--- src/rtl/output_drain_buffer.sv ---
// Output drain FIFO: captures tagged datapath words and drains them over valid/ready.
// Optional group-order checking is built when OUTPUT_DRAIN_SEQCHECK_EN is defined.
module output_drain_buffer #(
  parameter int FEATURE_MAP_WIDTH  = 128,
  parameter int FEATURE_MAP_HEIGHT = 128,
  parameter int WORD_WIDTH         = 48,
  parameter int GROUPS             = 6,
  parameter int DEPTH              = 16,
  localparam int XW = $clog2(FEATURE_MAP_WIDTH),
  localparam int YW = $clog2(FEATURE_MAP_HEIGHT)
) (
  input  logic                  clk,
  input  logic                  arst_n_in,
  input  logic                  start,
  input  logic                  flush,
  input  logic                  in_valid,
  input  logic [WORD_WIDTH-1:0] in_data,
  input  logic [XW-1:0]         in_x,
  input  logic [YW-1:0]         in_y,
  input  logic [2:0]            in_sel,
  output logic                  out_valid,
  input  logic                  out_ready,
  output logic [WORD_WIDTH-1:0] out_data,
  output logic [XW-1:0]         out_x,
  output logic [YW-1:0]         out_y,
  output logic [2:0]            out_sel,
  output logic                  stall_req,
  output logic                  overflow,
  output logic                  seq_error,
  output logic [13:0]           groups_done,
  output logic                  busy,
  output logic                  done
);

  localparam int AW = $clog2(DEPTH);
  localparam int EW = WORD_WIDTH + XW + YW + 3;
  localparam logic [AW:0]   FULL_C   = (AW+1)'(DEPTH);
  localparam logic [AW:0]   STALL_C  = (AW+1)'(DEPTH - GROUPS);
  localparam logic [AW:0]   CNT_ONE  = (AW+1)'(1);
  localparam logic [AW-1:0] PTR_ONE  = AW'(1);
  localparam logic [2:0]    LAST_SEL = 3'(GROUPS - 1);

  typedef enum logic [1:0] {S_IDLE, S_ACTIVE, S_FLUSH} state_t;

  state_t        state_q, state_d;
  logic [AW-1:0] wr_ptr_q, wr_ptr_d, rd_ptr_q, rd_ptr_d;
  logic [AW:0]   count_q, count_d;
  logic [13:0]   groups_q, groups_d;
  logic          overflow_q, overflow_d;
  logic          done_q, done_d;
  logic [EW-1:0] mem_q [DEPTH];
  logic          push, pop, drop;

  assign out_valid = (state_q != S_IDLE) && (count_q != '0);
  assign pop       = out_valid && out_ready && !start;
  // A full FIFO still accepts a word when the head leaves in the same cycle.
  assign push      = in_valid && !start && (state_q == S_ACTIVE) &&
                     ((count_q != FULL_C) || pop);
  assign drop      = in_valid && !start && (state_q != S_IDLE) && !push;

`ifdef OUTPUT_DRAIN_SEQCHECK_EN
  logic [2:0] exp_sel_q, exp_sel_d;
  logic       seq_err_q, seq_err_d;

  always_comb begin
    exp_sel_d = exp_sel_q;
    seq_err_d = seq_err_q;
    if (start) begin
      exp_sel_d = '0;
      seq_err_d = 1'b0;
    end else if (push) begin
      if (in_sel != exp_sel_q) seq_err_d = 1'b1;
      exp_sel_d = (in_sel == LAST_SEL) ? 3'd0 : in_sel + 3'd1;
    end
  end

  always_ff @(posedge clk) begin
    if (!arst_n_in) begin
      exp_sel_q <= '0;
      seq_err_q <= 1'b0;
    end else begin
      exp_sel_q <= exp_sel_d;
      seq_err_q <= seq_err_d;
    end
  end

  assign seq_error = seq_err_q;
`else
  assign seq_error = 1'b0;
`endif

  always_comb begin
    state_d    = state_q;
    wr_ptr_d   = wr_ptr_q;
    rd_ptr_d   = rd_ptr_q;
    count_d    = count_q;
    groups_d   = groups_q;
    overflow_d = overflow_q;
    done_d     = 1'b0;
    if (start) begin
      state_d    = S_ACTIVE;
      wr_ptr_d   = '0;
      rd_ptr_d   = '0;
      count_d    = '0;
      groups_d   = '0;
      overflow_d = 1'b0;
    end else begin
      if (push) begin
        wr_ptr_d = wr_ptr_q + PTR_ONE;
        if (in_sel == LAST_SEL) groups_d = groups_q + 14'd1;
      end
      if (pop) rd_ptr_d = rd_ptr_q + PTR_ONE;
      case ({push, pop})
        2'b10:   count_d = count_q + CNT_ONE;
        2'b01:   count_d = count_q - CNT_ONE;
        default: count_d = count_q;
      endcase
      if (drop) overflow_d = 1'b1;
      case (state_q)
        S_ACTIVE: if (flush) state_d = S_ACTIVE == S_ACTIVE ? S_FLUSH : S_FLUSH;
        // Leave as soon as the last word is popped so done lines up with that pop.
        S_FLUSH: if (count_d == '0) begin
          state_d = S_IDLE;
          done_d  = 1'b1;
        end
        default: state_d = state_q;
      endcase
    end
  end

  always_ff @(posedge clk) begin
    if (!arst_n_in) begin
      state_q    <= S_IDLE;
      wr_ptr_q   <= '0;
      rd_ptr_q   <= '0;
      count_q    <= '0;
      groups_q   <= '0;
      overflow_q <= 1'b0;
      done_q     <= 1'b0;
    end else begin
      state_q    <= state_d;
      wr_ptr_q   <= wr_ptr_d;
      rd_ptr_q   <= rd_ptr_d;
      count_q    <= count_d;
      groups_q   <= groups_d;
      overflow_q <= overflow_d;
      done_q     <= done_d;
    end
  end

  // Storage carries no reset; validity is tracked entirely by count_q.
  always_ff @(posedge clk) begin
    if (push) mem_q[wr_ptr_q] <= {in_data, in_x, in_y, in_sel};
  end

  assign {out_data, out_x, out_y, out_sel} = mem_q[rd_ptr_q];
  assign stall_req   = count_q > STALL_C;
  assign overflow    = overflow_q;
  assign groups_done = groups_q;
  assign busy        = state_q != S_IDLE;
  assign done        = done_q;

endmodule

--- config.mk ---
export PLATFORM = asap7
export DESIGN_NAME = output_drain_buffer
export DESIGN_NICKNAME = d
export VERILOG_FILES = /design/src/rtl/output_drain_buffer.sv
export SDC_FILE = /design/constraint.sdc
export NUM_CORES = 1
export LEC_CHECK = 0
export ABC_CLOCK_PERIOD_IN_PS = 560
export BUFFER_PORTS_ARGS = -buffer_cell BUFx4_ASAP7_75t_R
export CAP_MARGIN = 40
export CORE_MARGIN = 1
export CORE_UTILIZATION = 25
export CORNER = TC
export CTS_CLUSTER_DIAMETER = 15
export DETAILED_ROUTE_END_ITERATION = 6
export GPL_ROUTABILITY_DRIVEN = 0
export GPL_TIMING_DRIVEN = 0
export HOLD_SLACK_MARGIN = 6.0
export MAX_ROUTING_LAYER = M5
export PLACE_DENSITY = 0.41
export SLEW_MARGIN = 15
export SYNTH_ARGS = -nofsm -noshare
export SYNTH_HDL_FRONTEND = slang
export SYNTH_SLANG_ARGS = --single-unit
--- constraint.sdc ---
# times in ps, capacitances in fF
create_clock -name clk -period 560 [get_ports clk]
set_input_delay 84 -clock clk [delete_from_list [all_inputs] [get_ports clk]]
set_output_delay 84 -clock clk [all_outputs]
set_load 0.5 [all_outputs]
======== Word level (Yosys, flattened, before mapping) ========
Memories as Yosys holds them, arrays and structs flattened. A register that Yosys moved wholly into a read port is not among the register bits.
Index checks and enable logic that the tools add are counted.
word-level totals
  bits in registers ....................... 31
  word-level logic and storage cells ...... 59
  bits of input ports ..................... 71
  memories ................................ 1
  latch bits .............................. 0
  output and inout bits ................... 85
  memory bits (read-only) ................. 0
  RAM bits ................................ 1040
operators by class
  divide/modulo/power cells ............... 0
  multiply operators ...................... 0
  add/subtract/negate cells ............... 5
  reduce and logical (&&, ||, !) cells .... 21
  $lt $le $gt $ge ......................... 1
  shifts and indexed selects .............. 0
  bitwise operators ....................... 2
  multiplexer cells ....................... 11
  equal/unequal tests ..................... 10
memory list
  memory  depth  bits a word  read ports  clocked after Yosys merged registers in  wr ports  line  text
  mem_q   16     65           1           1                                        1         51    logic [EW-1:0] mem_q [DEPTH];
operators by type and width
  operator                 number
  $add A14 B1 Y14 const B  1
  $pmux W5 S2              1
  $add A4 B1 Y4 const B    2
  $logic_and A1 B1 Y1      8
  $mux W4                  2
  $ne A3 B3 Y1 const B     2
  $reduce_and A3 Y1        2
  $add A5 B1 Y5 const B    1
  $gt A5 B4 Y1 const B     1
  $logic_not A5 Y1         1
  $mux W5                  1
  $ne A5 B5 Y1 const B     1
  $reduce_bool A5 Y1       1
  $sub A5 B1 Y5 const B    1
  $eq A2 B1 Y1 const B     2
  $eq A2 B2 Y1 const B     2
  $mux W1                  4
  $mux W2                  2
  $ne A2 B2 Y1 const B     2
  $pmux W2 S2              1
  $reduce_bool A2 Y1       2
  $eq A3 B3 Y1 const B     1
  $reduce_bool A3 Y1       1
  $reduce_or A3 Y1         1
  other kinds (5)          7

======== Depth between registers and ports, before layout ========
Gate-level depths: netlist of the first run.
  depth after elaboration ................. 13
  depth in mapped cells ................... 11
  gate-level depth less buffers ........... 10

======== Least setup slack after synthesis of the first run ========
Ideal clock, no wire load.
  kind .................................... register to register
  from .................................... register count_q[0]
  to ...................................... register state_q[1]
  required time ........................... 553.7 ps
  buffers on the path ..................... 1
  path slack .............................. 142.0 ps
  library setup time ...................... 6.3 ps
  arrival time ............................ 411.6 ps
  stages on the path, launching flop included .. 12
  period minus slack after synthesis ...... 418.0 ps
  cells stage by stage .................... DFFHQNx1 -> AND5x1 -> OR4x1 -> BUFx3 -> NOR2x1 -> FAx1 -> INVx1 -> AND5x1 -> AOI21x1 -> XNOR2x2 -> OR4x1 -> AO32x1
on the way
  longest elaborated chain between the ends .. 12
  elaborated cells between the ends (all ways) .. 16
  classes of those cells .................. 2 x add/sub; 4 x eq/ne; 2 x mux; 8 x reduce/logical
RTL lines
  item                                          line  text
  start, declared                               47    logic [AW:0] count_q, count_d;
  start signal, assigned                        144   count_q <= count_d;
  $reduce_bool A5 Y1                            54    assign out_valid = (state_q != S_IDLE) && (count_q != '0);
  $logic_and A1 B1 Y1                           54
  $logic_and A1 B1 Y1 (2 in series)             55    assign pop = out_valid && out_ready && !start;
  $logic_or A1 B1 Y1                            58    ((count_q != FULL_C) || pop);
  $logic_and A1 B1 Y1                           57    assign push = in_valid && !start && (state_q == S_ACTIVE) &&
  $eq A2 B1 Y1 or $eq A2 B2 Y1 (tied branches)  113   case ({push, pop})
  $pmux W5 S2 (*)                               113
  $mux W5 (*)                                   100   if (start) begin
  $logic_not A5 Y1 (*)                          122   S_FLUSH: if (count_d == '0) begin
  $ne A2 B2 Y1 (no source line) (*)             -
  $reduce_and A3 Y1 (no source line) (*)        -
  end signal, assigned                          141   state_q <= state_d;
  end, declared                                 45    state_t state_q, state_d;
Every way passes the cells marked *; elsewhere a longest branch is shown, timed or not. The select of a mux whose other input is x is not followed.
A chain may end at the register's enable or synchronous reset.

==> tab_implementation.tex, run 1 <==
\begin{tabular}{lr}
\hline
Metric & Value \\
\hline
\multicolumn{2}{l}{\textbf{Logic synthesis}} \\
\quad Number of cells produced by synthesis & 5798 \\
\quad Synth warn & 1 \\
\quad Post-Synthesis Cell Area & 723 um\^{}2 \\
\quad Sequential element share of the synthesized area & 43.4\% \\
\quad Top-area cell type share of the netlist area & 43.4\% \\
\quad Average cell area after synthesis & 0.125 um\^{}2 \\
\quad Number of unique standard cell types used by synthesis & 30 \\
\quad Area leader, netlist & DFFHQNx1 \\
\quad Leading post-synthesis cells by cell area & DFFHQNx1, AO21x1, NAND2x1 \\
\quad Post-synthesis net count & 5870 \\
\quad FF+latch count, synth & 1075 \\
\multicolumn{2}{l}{\textbf{Flow run}} \\
\quad Number of max-cap violations & 0 \\
\multicolumn{2}{l}{\textbf{Die}} \\
\quad Num rows & 198 \\
\quad Initial Util & 25.2\% \\
\quad Die Span Y & 55.8 um \\
\quad Area of the core region & 2870 um\^{}2 \\
\quad IO Pins & 156 \\
\quad Die Wd & 55.8 um \\
\quad Floorplan die area & 3110 um\^{}2 \\
\multicolumn{2}{l}{\textbf{Clock network}} \\
\quad Clock insertion delay at the later pin of the skew report & 105 ps \\
\quad Clock transition time at the flip-flop clock pins of the worst setup and hold paths & 20 ps \\
\quad Clock sink count & 1075 \\
\quad Clock tree from TritonCTS & built \\
\quad Number of CTS-inserted buffers & 68 \\
\quad Number of H-tree branching levels & 3 \\
\quad Buffer type at the clock tree root & BUFx16f \\
\quad Max Root-Sink Buffers & 3 \\
\multicolumn{2}{l}{\textbf{STA}} \\
\quad Normalized max-slew margin & 53.9\% \\
\quad FMAX & 1.84 GHz \\
\quad Final count of negative-setup-slack endpoints & 0 \\
\quad Part of the cycle the worst path needs & 97.0\% \\
\quad Unrepaired setup endpoints after global routing & true \\
\quad Actual transition at the worst max-transition pin & 147 ps \\
\quad Count of final hold-check violations & 0 \\
\quad Worst-case setup margin in the final layout & 16.7 ps \\
\quad Final clock skew & 12.7 ps \\
\quad Final critical delay including setup and external delays & 543 ps \\
\quad Final Slew Violations & 0 \\
\multicolumn{2}{l}{\textbf{Finish}} \\
\quad Filler cell count & 13223 \\
\quad Layout Area Growth over Synthesis & 11.2\% \\
\quad Footprint of the multi-input gates & 348 um\^{}2 \\
\quad Commonest non-fill, non-tap cell in the layout & DFFHQNx1 \\
\quad Ant diodes & 0 \\
\quad Commonest cells after routing, fill and taps aside & DFFHQNx1, AO21x1, NAND2x1 \\
\quad Register area & 313 um\^{}2 \\
\quad Fin cells & 6748 \\
\quad Number of nets in the layout & 6172 \\
\quad Share of cells above drive strength 1 & 29.7\% \\
\multicolumn{2}{l}{\textbf{Critical path}} \\
\quad Largest fanout on the critical path & 10 \\
\quad Kind of critical path & register to output port \\
\quad Critical R2R Launch & count\_q[0]\$\_SDFF\_PP0\_ \\
\quad Crit start category & register \\
\quad Required @ worst endpoint & 476 ps \\
\quad Arr. time, crit path & 459 ps \\
\quad Capturing element type of the critical path & output port \\
\multicolumn{2}{l}{\textbf{Placed design}} \\
\quad Post-Place Setup Slack & 20.9 ps \\
\quad Port buffer count & 153 \\
\quad Number of placed instances, taps included & 6547 \\
\quad Detailed placer's ending HPWL & 17600 um \\
\multicolumn{2}{l}{\textbf{Run status}} \\
\quad Outcome & complete, no violations \\
\multicolumn{2}{l}{\textbf{Power and ir drop}} \\
\quad Reported leakage power & 0.854 uW \\
\quad Power per Cell Area & 6430 nW/um\^{}2 \\
\quad Worst voltage drop across the vdd grid & 0.00342 V \\
\multicolumn{2}{l}{\textbf{Drt}} \\
\quad WL per Instance & 3.65 um \\
\quad Initial DRC Count & 865 \\
\quad DR pass1 iterations & 4 \\
\quad M4 WL & 1330 um \\
\quad Total number of vias & 52364 \\
\quad Detail-routed via count per cell & 7.76 \\
\quad DRC violation count after routing & 0 \\
\quad Final wirelength & 24600 um \\
\quad M3 wirelength from detailed routing & 11700 um \\
\quad Post-detailed-route count of antenna-violating nets & 0 \\
\quad Wire length the detailed router placed on M2 & 11200 um \\
\multicolumn{2}{l}{\textbf{Global routing}} \\
\quad Pin count of the biggest net entering global routing & 23 \\
\quad Overall global routing resource usage & 11.9\% \\
\quad Number of global-route vias before repair & 45642 \\
\quad Global route overflow & 0 \\
\quad First-pass GRT wire length & 33200 um \\
\multicolumn{2}{l}{\textbf{Min path}} \\
\quad Hold\_sp & start \\
\quad Hold WC Path Type & input pin to register \\
\hline
\end{tabular}
-- stage by stage --
| step | power (uW) | area [um^2] | TNS, ps | util (%) | hold slack, ps |
|---|---|---|---|---|---|
| floorplan | 2770 | 723 | 0 | - | 63.6 |
| global placement | 2930 | 756 | 0 | 26.3 | 65.4 |
| detailed placement | 2920 | 756 | 0 | 26.3 | 65.2 |
| CTS | 5200 | 802 | -26.6 | 27.9 | 7.63 |
| global route | 5280 | 804 | -3.19 | 28.0 | 21.9 |
| finish | 5170 | 804 | 0 | 28.0 | 27.2 |
-- metal layers --
layer | global-route usage (%) | share of wire [%]
M2 | 23.2 | 46
M3 | 18.5 | 47
M4 | 1.79 | 5.4
M5 | 1.01 | 1.5
M6 | - | 0
M7 | - | 0
-- what timing repair did --
| action | CTS | global route |
|---|---|---|
| gates cloned | 0 | 2 |
| setup buffers | 0 | 8 |
| endpoints found under the hold margin | 365 | 0 |
| endpoints found under the setup margin | 65 | 45 |
| hold buffers | 70 | 0 |
| pin swaps | 1 | 2 |
| gates resized for setup | 160 | 24 |
-- layout make-up --
type / instances / area share, %
inverter: 492 / 2.68
tie: 1 / 0.00544
timing repair buffer: 232 / 2.72
clock buffer: 108 / 4.46
buffer: 515 / 5.50
multi-input combinational: 3715 / 43.3
sequential: 1075 / 39.0
tap: 596 / 2.16
clock inverter: 14 / 0.143
-- sequential cells by signal, indices dropped and copies added, names as in the netlist, named ones only --
register and cells:
mem_q 1040, groups_done 14, count_q 5, rd_ptr_q 4, wr_ptr_q 4, state_q 2
done 1, overflow 1
-- path summary, 6_finish.rpt --
| kind | to | depth (start not counted) | slack [ps] |
|---|---|---|---|
| worst max-delay path | out_sel[1] | 8 | 17 |
| worst min-delay path | done$_SDFF_PP0_ | 4 | 27 |
| worst max register to register | mem_q[11][45]$_DFFE_PP_ | 9 | 31 |
| worst min register to register | mem_q[7][6]$_DFFE_PP_ | 2 | 66 |
-- critical path, cell delays in order (launching register included) --
cell and delay, ps:
DFFHQNx1 66, BUFx6f 32, BUFx2 34, BUFx2 48, OA211x2 47, OR3x1 40, AND3x1 23, AO21x1 28
BUFx4 30
-- synthesized netlist by cell type (all sizes together) --
cell and n:
AND5 6, INV 492, AOI21 4, XNOR2 10
AO211 1, BUF 515, OR3 139, AND3 87
NOR3 3, AO32 2, DFFHQN 1075, OR5 5
FA 1, TIELO 1, XOR2 2, AND2 18
AND4 4, NAND2 788, NOR2 726, AO21 920
OA21 389, OA211 458, OR2 75, OR4 8
OAI21 69
-- where the power goes --
part	internal (uW)	switching, uW	total, uW	leakage, uW
clock	1430	882	2310	0.0584
sequential	2360	46.6	2410	0.229
combinational	269	177	447	0.566
-- cells by family (layout without fill, tap and decap cells) --
group,count (synthesis),count (layout),synth area share [%]
other cells,1,1,0.00605
flops,1075,1075,43.4
fa+ha+maj,1,1,0.0282
simple gates,1859,1859,22.6
compound gates,1843,1843,25.3
buf+inv,1007,1361,8.48
xor+xnor,12,12,0.266
No activity file was read; power rests on OpenSTA's default activity.
==> run 2: changes to the inputs <==
Settings changed: ABC_CLOCK_PERIOD_IN_PS 560 to 660.
Clock period 560 ps to 660 ps, I/O delays scaled along.
==> run 2 against run 1 <==
  * Power decreased by 15%
  * Clock power down 15%
  * Non-clock buffer count down 78
  * Clock skew increased by 0.86 ps
  * Cell area shrank 1.3%
  * Register-to-register slack better by 100 ps
  * Wire length decreased by 0.24%
  * First-iteration DRC count up 2.9%
==> tab_implementation.tex, run 2 (same netlist as run 1, synthesis figures left out) <==
\begin{tabular}{lr}
\hline
Metric & Value \\
\hline
\multicolumn{2}{l}{\textbf{Drt}} \\
\quad DR pass1 iterations & 4 (unchanged) \\
\quad WL per Instance & 3.68 um (+0.93\%) \\
\quad Final wirelength & 24600 um (-0.24\%) \\
\quad Initial DRC Count & 890 (+2.9\%) \\
\quad Total number of vias & 52090 (-0.52\%) \\
\quad Post-detailed-route count of antenna-violating nets & 0 (unchanged) \\
\quad DRC violation count after routing & 0 (unchanged) \\
\quad Detail-routed via count per cell & 7.81 (+0.64\%) \\
\multicolumn{2}{l}{\textbf{STA}} \\
\quad Final count of negative-setup-slack endpoints & 0 (unchanged) \\
\quad Actual transition at the worst max-transition pin & 147 ps (-0.440 ps) \\
\quad Final clock skew & 13.6 ps (+0.858 ps) \\
\quad Part of the cycle the worst path needs & 96.8\% \\
\quad Worst-case setup margin in the final layout & 21.0 ps (+4.33 ps) \\
\quad Final critical delay including setup and external delays & 639 ps \\
\quad FMAX & 1.56 GHz \\
\quad Count of final hold-check violations & 0 (unchanged) \\
\quad Unrepaired setup endpoints after global routing & false \\
\quad Final Slew Violations & 0 (unchanged) \\
\quad Setup TNS Final & 0 ps (unchanged) \\
\quad Normalized max-slew margin & 54.1\% (+0.14 points) \\
\multicolumn{2}{l}{\textbf{Finish}} \\
\quad Register area & 313 um\^{}2 (about the same) \\
\quad Commonest non-fill, non-tap cell in the layout & DFFHQNx1 \\
\quad Util after Layout & 27.6\% (-0.37 points) \\
\quad Share of cells above drive strength 1 & 28.7\% (-0.94 points) \\
\quad Layout Area Growth over Synthesis & 9.70\% \\
\quad Commonest cells after routing, fill and taps aside & DFFHQNx1, AO21x1, NAND2x1 \\
\quad Flip-flop count of the largest register, all copies and words added & 1040 (unchanged) \\
\quad Footprint of the multi-input gates & 348 um\^{}2 (about the same) \\
\quad Final Cell Area & 793 um\^{}2 (-1.3\%) \\
\quad Number of nets in the layout & 6094 (-1.3\%) \\
\quad Register with the most flip-flops & mem\_q \\
\quad Filler cell count & 13190 (-0.25\%) \\
\quad Ant diodes & 0 (unchanged) \\
\multicolumn{2}{l}{\textbf{Global routing}} \\
\quad Global route overflow & 0 (unchanged) \\
\quad Pin count of the biggest net entering global routing & 23 (unchanged) \\
\quad First-pass GRT wire length & 33100 um (-0.29\%) \\
\quad Overall global routing resource usage & 11.9\% (-0.018 points) \\
\quad Number of global-route vias before repair & 45234 (-0.89\%) \\
\multicolumn{2}{l}{\textbf{Critical path}} \\
\quad Required @ worst endpoint & 561 ps (+85 ps) \\
\quad Kind of critical path & register to output port \\
\quad Kind of cell with the highest combined delay on the critical path & buffers and inverters \\
\quad Number of buffers and inverters on the critical path & 5 (+1) \\
\quad Max stage delay cell, worst path & OA211x2 \\
\quad List of cells traversed by the critical path & BUFx2, INVx2, BUFx3, BUFx2, OA211x2, OA21x2, AO21x1, AO21x1, BUFx4 \\
\quad Largest fanout on the critical path & 10 (unchanged) \\
\quad Capturing element type of the critical path & output port \\
\quad Crit start category & register \\
\quad Arr. time, crit path & 540 ps (+81 ps) \\
\quad Delay of the slowest cell on the worst path & 64 ps (-2 ps) \\
\multicolumn{2}{l}{\textbf{Power and ir drop}} \\
\quad Comb pwr share & 8.5\% (-0.2 points) \\
\quad Total Power & 4380 uW (-15\%) \\
\quad Sequential share of power & 46.7\% (about the same) \\
\quad Worst voltage drop across the vdd grid & 0.00291 V (-15\%) \\
\quad Reported leakage power & 0.829 uW (-2.8\%) \\
\quad Internal Dissipation & 3440 uW (-15\%) \\
\quad Power per Cell Area & 5520 nW/um\^{}2 (-14\%) \\
\quad Switching pwr & 937 uW (-15\%) \\
\quad Switching portion of total power & 21.4\% (about the same) \\
\quad Power share of the clock group & 44.8\% (about the same) \\
\multicolumn{2}{l}{\textbf{Min path}} \\
\quad Hold WC Path Type & input pin to register \\
\multicolumn{2}{l}{\textbf{Clock network}} \\
\quad Clock sink count & 1075 (unchanged) \\
\quad Buffer type at the clock tree root & BUFx16f \\
\quad Clock tree from TritonCTS & built \\
\quad Number of H-tree branching levels & 3 (unchanged) \\
\quad Post-CTS Setup Inserts & 0 (unchanged) \\
\quad Number of CTS-inserted buffers & 68 (unchanged) \\
\quad Clock insertion delay at the later pin of the skew report & 105 ps (about the same) \\
\quad Clock transition time at the flip-flop clock pins of the worst setup and hold paths & 20 ps (about the same) \\
\quad Max Root-Sink Buffers & 3 (unchanged) \\
\multicolumn{2}{l}{\textbf{Die}} \\
\quad IO Pins & 156 (unchanged) \\
\quad Initial Util & 25.2\% (unchanged) \\
\quad Die Span Y & 55.8 um (unchanged) \\
\quad Floorplan die area & 3110 um\^{}2 (unchanged) \\
\quad Area of the core region & 2870 um\^{}2 (unchanged) \\
\quad Num rows & 198 (unchanged) \\
\quad Die Wd & 55.8 um (unchanged) \\
\multicolumn{2}{l}{\textbf{Placed design}} \\
\quad Detailed placer's ending HPWL & 17600 um (unchanged) \\
\quad Placement Cell Area & 756 um\^{}2 (unchanged) \\
\quad Post-Place Setup Slack & 106 ps (+85.0 ps) \\
\quad Port buffer count & 153 (unchanged) \\
\multicolumn{2}{l}{\textbf{Flow run}} \\
\quad Number of max-cap violations & 0 (unchanged) \\
\multicolumn{2}{l}{\textbf{Run status}} \\
\quad Outcome & complete, no violations \\
\hline
\end{tabular}
## run 2: changes by cell type in the layout (fill, tap and decap cells not counted), sizes merged
cell | before | now
BUF | 855 | 777
## run 2: layout make-up
| type | count | area share, % |
|---|---|---|
| tap | 596 | 2.19 |
| timing repair buffer | 154 | 1.98 |
| multi-input combinational | 3715 | 43.9 |
| inverter | 492 | 2.72 |
| buffer | 515 | 5.02 |
| clock buffer | 108 | 4.52 |
| sequential | 1075 | 39.5 |
| tie | 1 | 0.00552 |
| clock inverter | 14 | 0.145 |
## run 2: path summary, 6_finish.rpt
path	from	endpoint	slack (ps)	cells past startpoint
max	register	out_y[4]	21	9
min	in_data[29]	mem_q[12][46]$_DFFE_PP_	30	2
max reg2reg	count_q[0]$_SDFF_PP0_	mem_q[11][45]$_DFFE_PP_	132	9
min reg2reg	mem_q[7][6]$_DFFE_PP_	mem_q[7][6]$_DFFE_PP_	66	2
## run 2: timing repair
item	in CTS	in global routing
setup endpoints to repair	34	0
gates resized for setup	3	0
endpoints found under the hold margin	1	0
hold buffers	1	0
## run 2: power groups by stage
stage	Combinational (uW)	Sequential, uW	Clock (uW)
after floorplan	247	2100	0
final	372	2040	1960
after global routing	393	2040	2040
after CTS	377	2050	1980
after detailed placement	375	2110	0
after global placement	375	2110	0
## run 2: metal layers
metal | vias up | track usage [%] | wire length (um)
M1 | 19473 | - | -
M2 | 30288 | 23.2 | 11200
M3 | 2093 | 18.4 | 11600
M4 | 236 | 1.86 | 1360
M5 | 0 | 1.08 | 396
M6 | 0 | - | 0
M7 | - | - | 0
## run 2: per-stage QoR
stage               cells  hold WS, ps
finish               6670         30.0
global route         6670         19.8
CTS                  6670         7.59
detailed placement   6547         65.2
global placement     6547         65.4
floorplan            5798         63.6
==> run 3: changes to the inputs <==
Settings changed: ABC_AREA from default to 1, ABC_CLOCK_PERIOD_IN_PS 660 to 540, PLACE_DENSITY 0.41 to 0.43.
Clock period 660 ps to 540 ps, I/O delays scaled along.
==> run 3 against run 2 <==
  * First-iteration DRC count up 24%
  * Combinational power up 8.9%
  * Clock skew down 3.5 ps
  * Sequential power up 22%
  * Largest cell class unchanged
==> tab_implementation.tex, run 3 <==
\begin{tabular}{lr}
\hline
Metric & Value \\
\hline
\multicolumn{2}{l}{\textbf{Run status}} \\
\quad Outcome & complete, no violations \\
\multicolumn{2}{l}{\textbf{Finish}} \\
\quad Register with the most flip-flops & mem\_q \\
\quad Ant diodes & 0 (unchanged) \\
\quad Commonest non-fill, non-tap cell in the layout & AO21x1 \\
\quad Filler cell count & 12489 (-5.3\%) \\
\quad Layout Area Growth over Synthesis & 11.8\% \\
\quad Flip-flop count of the largest register, all copies and words added & 1040 (unchanged) \\
\quad Fin cells & 6250 (-6.3\%) \\
\quad Footprint of the multi-input gates & 339 um\^{}2 (-2.5\%) \\
\quad Register area & 313 um\^{}2 (about the same) \\
\quad Commonest cells after routing, fill and taps aside & AO21x1, NOR2x1, DFFHQNx1 \\
\quad Number of nets in the layout & 5685 (-6.7\%) \\
\quad Share of cells above drive strength 1 & 16.6\% (-12 points) \\
\multicolumn{2}{l}{\textbf{Placed design}} \\
\quad Number of placed instances, taps included & 6052 (-7.6\%) \\
\quad Post-Place Setup Slack & 14.4 ps (-91.5 ps) \\
\quad Detailed placer's ending HPWL & 18400 um (+4.2\%) \\
\quad Port buffer count & 154 (+0.65\%) \\
\multicolumn{2}{l}{\textbf{STA}} \\
\quad Final clock skew & 10.1 ps (-3.50 ps) \\
\quad Final critical delay including setup and external delays & 526 ps \\
\quad Final Slew Violations & 0 (unchanged) \\
\quad Final count of negative-setup-slack endpoints & 0 (unchanged) \\
\quad Normalized max-slew margin & 58.3\% (+4.2 points) \\
\quad Worst hold slack & 27.2 ps (-2.88 ps) \\
\quad Part of the cycle the worst path needs & 97.3\% \\
\quad Count of final hold-check violations & 0 (unchanged) \\
\quad FMAX & 1.90 GHz \\
\quad Worst-case setup margin in the final layout & 14.4 ps (-6.54 ps) \\
\quad Actual transition at the worst max-transition pin & 134 ps (-13.4 ps) \\
\quad Unrepaired setup endpoints after global routing & true \\
\multicolumn{2}{l}{\textbf{Power and ir drop}} \\
\quad Reported leakage power & 0.810 uW (-2.4\%) \\
\quad Power share of the clock group & 44.9\% (about the same) \\
\quad Worst voltage drop across the vdd grid & 0.00271 V (-6.8\%) \\
\quad Switching portion of total power & 22.1\% (+0.65 points) \\
\quad Switching pwr & 1160 uW (+24\%) \\
\quad Sequential share of power & 47.4\% (+0.7 points) \\
\quad Internal Dissipation & 4090 uW (+19\%) \\
\quad Comb pwr share & 7.7\% (-0.8 points) \\
\quad Power per Cell Area & 6710 nW/um\^{}2 (+22\%) \\
\multicolumn{2}{l}{\textbf{Logic synthesis}} \\
\quad Sequential element share of the synthesized area & 44.8\% (+1.4 points) \\
\quad Number of cells produced by synthesis & 5311 (-8.4\%) \\
\quad Average cell area after synthesis & 0.132 um\^{}2 (+5.7\%) \\
\quad Number of unique standard cell types used by synthesis & 35 (+17\%) \\
\quad Flip-flop cell with the highest count after synthesis & DFFHQNx1 \\
\quad Leading cell type by number of instances after synthesis & AO21x1 \\
\quad Fraction of synthesis flops using an asynchronous set or reset pin & 0\% (unchanged) \\
\quad Area leader, netlist & DFFHQNx1 \\
\quad Synth warn & 1 (unchanged) \\
\quad Post-synthesis net count & 5383 (-8.3\%) \\
\quad Top-area cell type share of the netlist area & 44.8\% (+1.4 points) \\
\quad Leading post-synthesis cells by cell area & DFFHQNx1, AO21x1, NOR2x1 \\
\quad Post-Synthesis Cell Area & 700 um\^{}2 (-3.2\%) \\
\quad FF+latch count, synth & 1075 (unchanged) \\
\quad Most used standard cells in the synthesized netlist & AO21x1, NOR2x1, DFFHQNx1 \\
\multicolumn{2}{l}{\textbf{Die}} \\
\quad Num rows & 195 (-1.5\%) \\
\quad Die Span Y & 54.9 um (-1.6\%) \\
\quad Initial Util & 25.1\% (-0.028 points) \\
\quad Floorplan die area & 3010 um\^{}2 (-3.1\%) \\
\quad Die Wd & 54.9 um (-1.6\%) \\
\quad IO Pins & 156 (unchanged) \\
\quad Area of the core region & 2780 um\^{}2 (-3.1\%) \\
\multicolumn{2}{l}{\textbf{Critical path}} \\
\quad FF-to-FF setup slack & 52 ps (-80 ps) \\
\quad Kind of cell with the highest combined delay on the critical path & buffers and inverters \\
\quad Depth of the critical timing path with buffers and inverters included & 7 (-2) \\
\quad Delay of the slowest cell on the worst path & 76 ps (+12 ps) \\
\quad Crit start category & register \\
\quad Required @ worst endpoint & 459 ps (-102 ps) \\
\quad Length in cells of the worst reg-to-reg path & 11 (+2) \\
\quad Critical R2R Launch & count\_q[2]\$\_SDFF\_PP0\_ \\
\quad Kind of critical path & register to output port \\
\quad List of cells traversed by the critical path & INVx4, BUFx2, BUFx3, AOI21x1, OR3x1, AO32x1, BUFx4 \\
\quad Largest fanout on the critical path & 10 (unchanged) \\
\quad Capturing element type of the critical path & output port \\
\quad Max stage delay cell, worst path & DFFHQNx2 \\
\quad Number of buffers and inverters on the critical path & 4 (-1) \\
\quad Arr. time, crit path & 445 ps (-95 ps) \\
\quad RR Endpoint & mem\_q[12][62]\$\_DFFE\_PP\_ \\
\multicolumn{2}{l}{\textbf{Drt}} \\
\quad M3 wirelength from detailed routing & 12500 um (+7.8\%) \\
\quad Post-detailed-route count of antenna-violating nets & 0 (unchanged) \\
\quad M4 WL & 2000 um (+47\%) \\
\quad Initial DRC Count & 1102 (+24\%) \\
\quad WL per Instance & 4.24 um (+15\%) \\
\quad Top metal layer carrying routed signals & M5 \\
\quad DR pass1 iterations & 4 (unchanged) \\
\quad Detail-routed via count per cell & 8.42 (+7.8\%) \\
\quad Wire length the detailed router placed on M2 & 11600 um (+3.3\%) \\
\quad Total number of vias & 52597 (+0.97\%) \\
\quad DRC violation count after routing & 0 (unchanged) \\
\quad Final wirelength & 26500 um (+8.0\%) \\
\multicolumn{2}{l}{\textbf{Min path}} \\
\quad Number of stages on the worst hold path & 3 (+1) \\
\quad Hold\_sp & in\_x[5] \\
\quad Worst min-delay path endpoint & mem\_q[13][15]\$\_DFFE\_PP\_ \\
\quad Hold WC Path Type & input pin to register \\
\multicolumn{2}{l}{\textbf{Clock network}} \\
\quad Clock sink count & 1075 (unchanged) \\
\quad Clock transition time at the flip-flop clock pins of the worst setup and hold paths & 21 ps (about the same) \\
\quad Number of H-tree branching levels & 3 (unchanged) \\
\quad Clock insertion delay at the later pin of the skew report & 99 ps (-6 ps) \\
\quad Clock tree from TritonCTS & built \\
\quad Buffer type at the clock tree root & BUFx16f \\
\quad Max Root-Sink Buffers & 3 (unchanged) \\
\quad Number of CTS-inserted buffers & 67 (-1.5\%) \\
\multicolumn{2}{l}{\textbf{Global routing}} \\
\quad Overall global routing resource usage & 13.2\% (+1.3 points) \\
\quad Global route overflow & 0 (unchanged) \\
\quad Number of global-route vias before repair & 43956 (-2.8\%) \\
\quad Pin count of the biggest net entering global routing & 23 (unchanged) \\
\quad First-pass GRT wire length & 35000 um (+5.6\%) \\
\multicolumn{2}{l}{\textbf{Flow run}} \\
\quad Number of max-cap violations & 0 (unchanged) \\
\hline
\end{tabular}
==> run 3: cell count changes after synthesis, sizes merged, moves of 60 or more <==
| cell | previous run | this run |
|---|---|---|
| OA21 | 389 | 30 |
| NOR2 | 726 | 1108 |
| OA211 | 458 | 0 |
| AOI21 | 4 | 384 |
| OAI21 | 69 | 9 |
| INV | 492 | 51 |
| NAND2 | 788 | 48 |
| OR2 | 75 | 1 |
| AO21 | 920 | 1719 |
==> run 3: routing by layer <==
layer  track usage (%)  vias up
M7                   -        -
M6                   -        0
M5                1.25        0
M4                2.37      299
M3                20.3     3025
M2                25.4    30630
M1                   -    18643
==> run 3: worst max path at each step <==
stage	to
finish	out_data[39]
global route	out_data[5]
CTS	out_x[0]
detailed placement	out_data[19]
global placement	out_data[19]
floorplan	state_q[1]$_SDFFE_PP0P_
==> run 3: final cells by class <==
type	count	area share, %
Buffer	509	6.55
Clock inverter	17	0.360
Sequential cell	1075	40.1
Tie cell	1	0.00559
Multi-Input combinational cell	3675	43.4
Tap cell	587	2.19
Clock buffer	102	4.33
Timing Repair Buffer	233	2.79
Inverter	51	0.304
==> run 3: worst min-delay path: stages <==
cell    delay [ps]
BUFx2           15
BUFx4           28
AO21x1          23
==> run 3: power by group through the flow <==
stage	registers, uW	logic (uW)	clock network [uW]
2_1_floorplan	2560	252	0
3_3_place_gp	2560	400	0
3_5_place_dp	2560	400	0
4_1_cts	2490	412	2370
5_1_grt	2480	430	2450
6_report	2490	405	2360
==> run 3: repair_timing <==
item	in CTS	in global routing
hold buffers	69	0
setup endpoints to repair	65	10
setup buffers	6	1
resized for setup	260	13
cloned	3	0
pin swaps	8	2
endpoints found under the hold margin	389	0
==> run 3: cell families (layout without fill, tap and decap cells) <==
| logic type | count (synthesis) | in the layout | share of synthesized area (%) |
|---|---|---|---|
| AO/OA/AOI/OAI | 2209 | 2209 | 29.6 |
| XOR/XNOR | 8 | 8 | 0.183 |
| adder cells (fa/ha/maj) | 1 | 1 | 0.0292 |
| buffers and inverters | 560 | 912 | 6.71 |
| flip-flops | 1075 | 1075 | 44.8 |
| other | 1 | 1 | 0.00625 |
| AND/OR/NAND/NOR | 1457 | 1457 | 18.6 |
==> run 3: through the flow <==
| stage | area [um^2] | total power, uW | util [%] | setup TNS, ps |
|---|---|---|---|---|
| final | 782 | 5250 | 28.1 | 0 |
| after global placement | 732 | 2960 | 26.3 | 0 |
| after detailed placement | 732 | 2960 | 26.3 | 0 |
| after floorplan | 700 | 2810 | - | 0 |
| after CTS | 781 | 5280 | 28.1 | -4.84 |
| after global routing | 782 | 5360 | 28.1 | -2.71 |
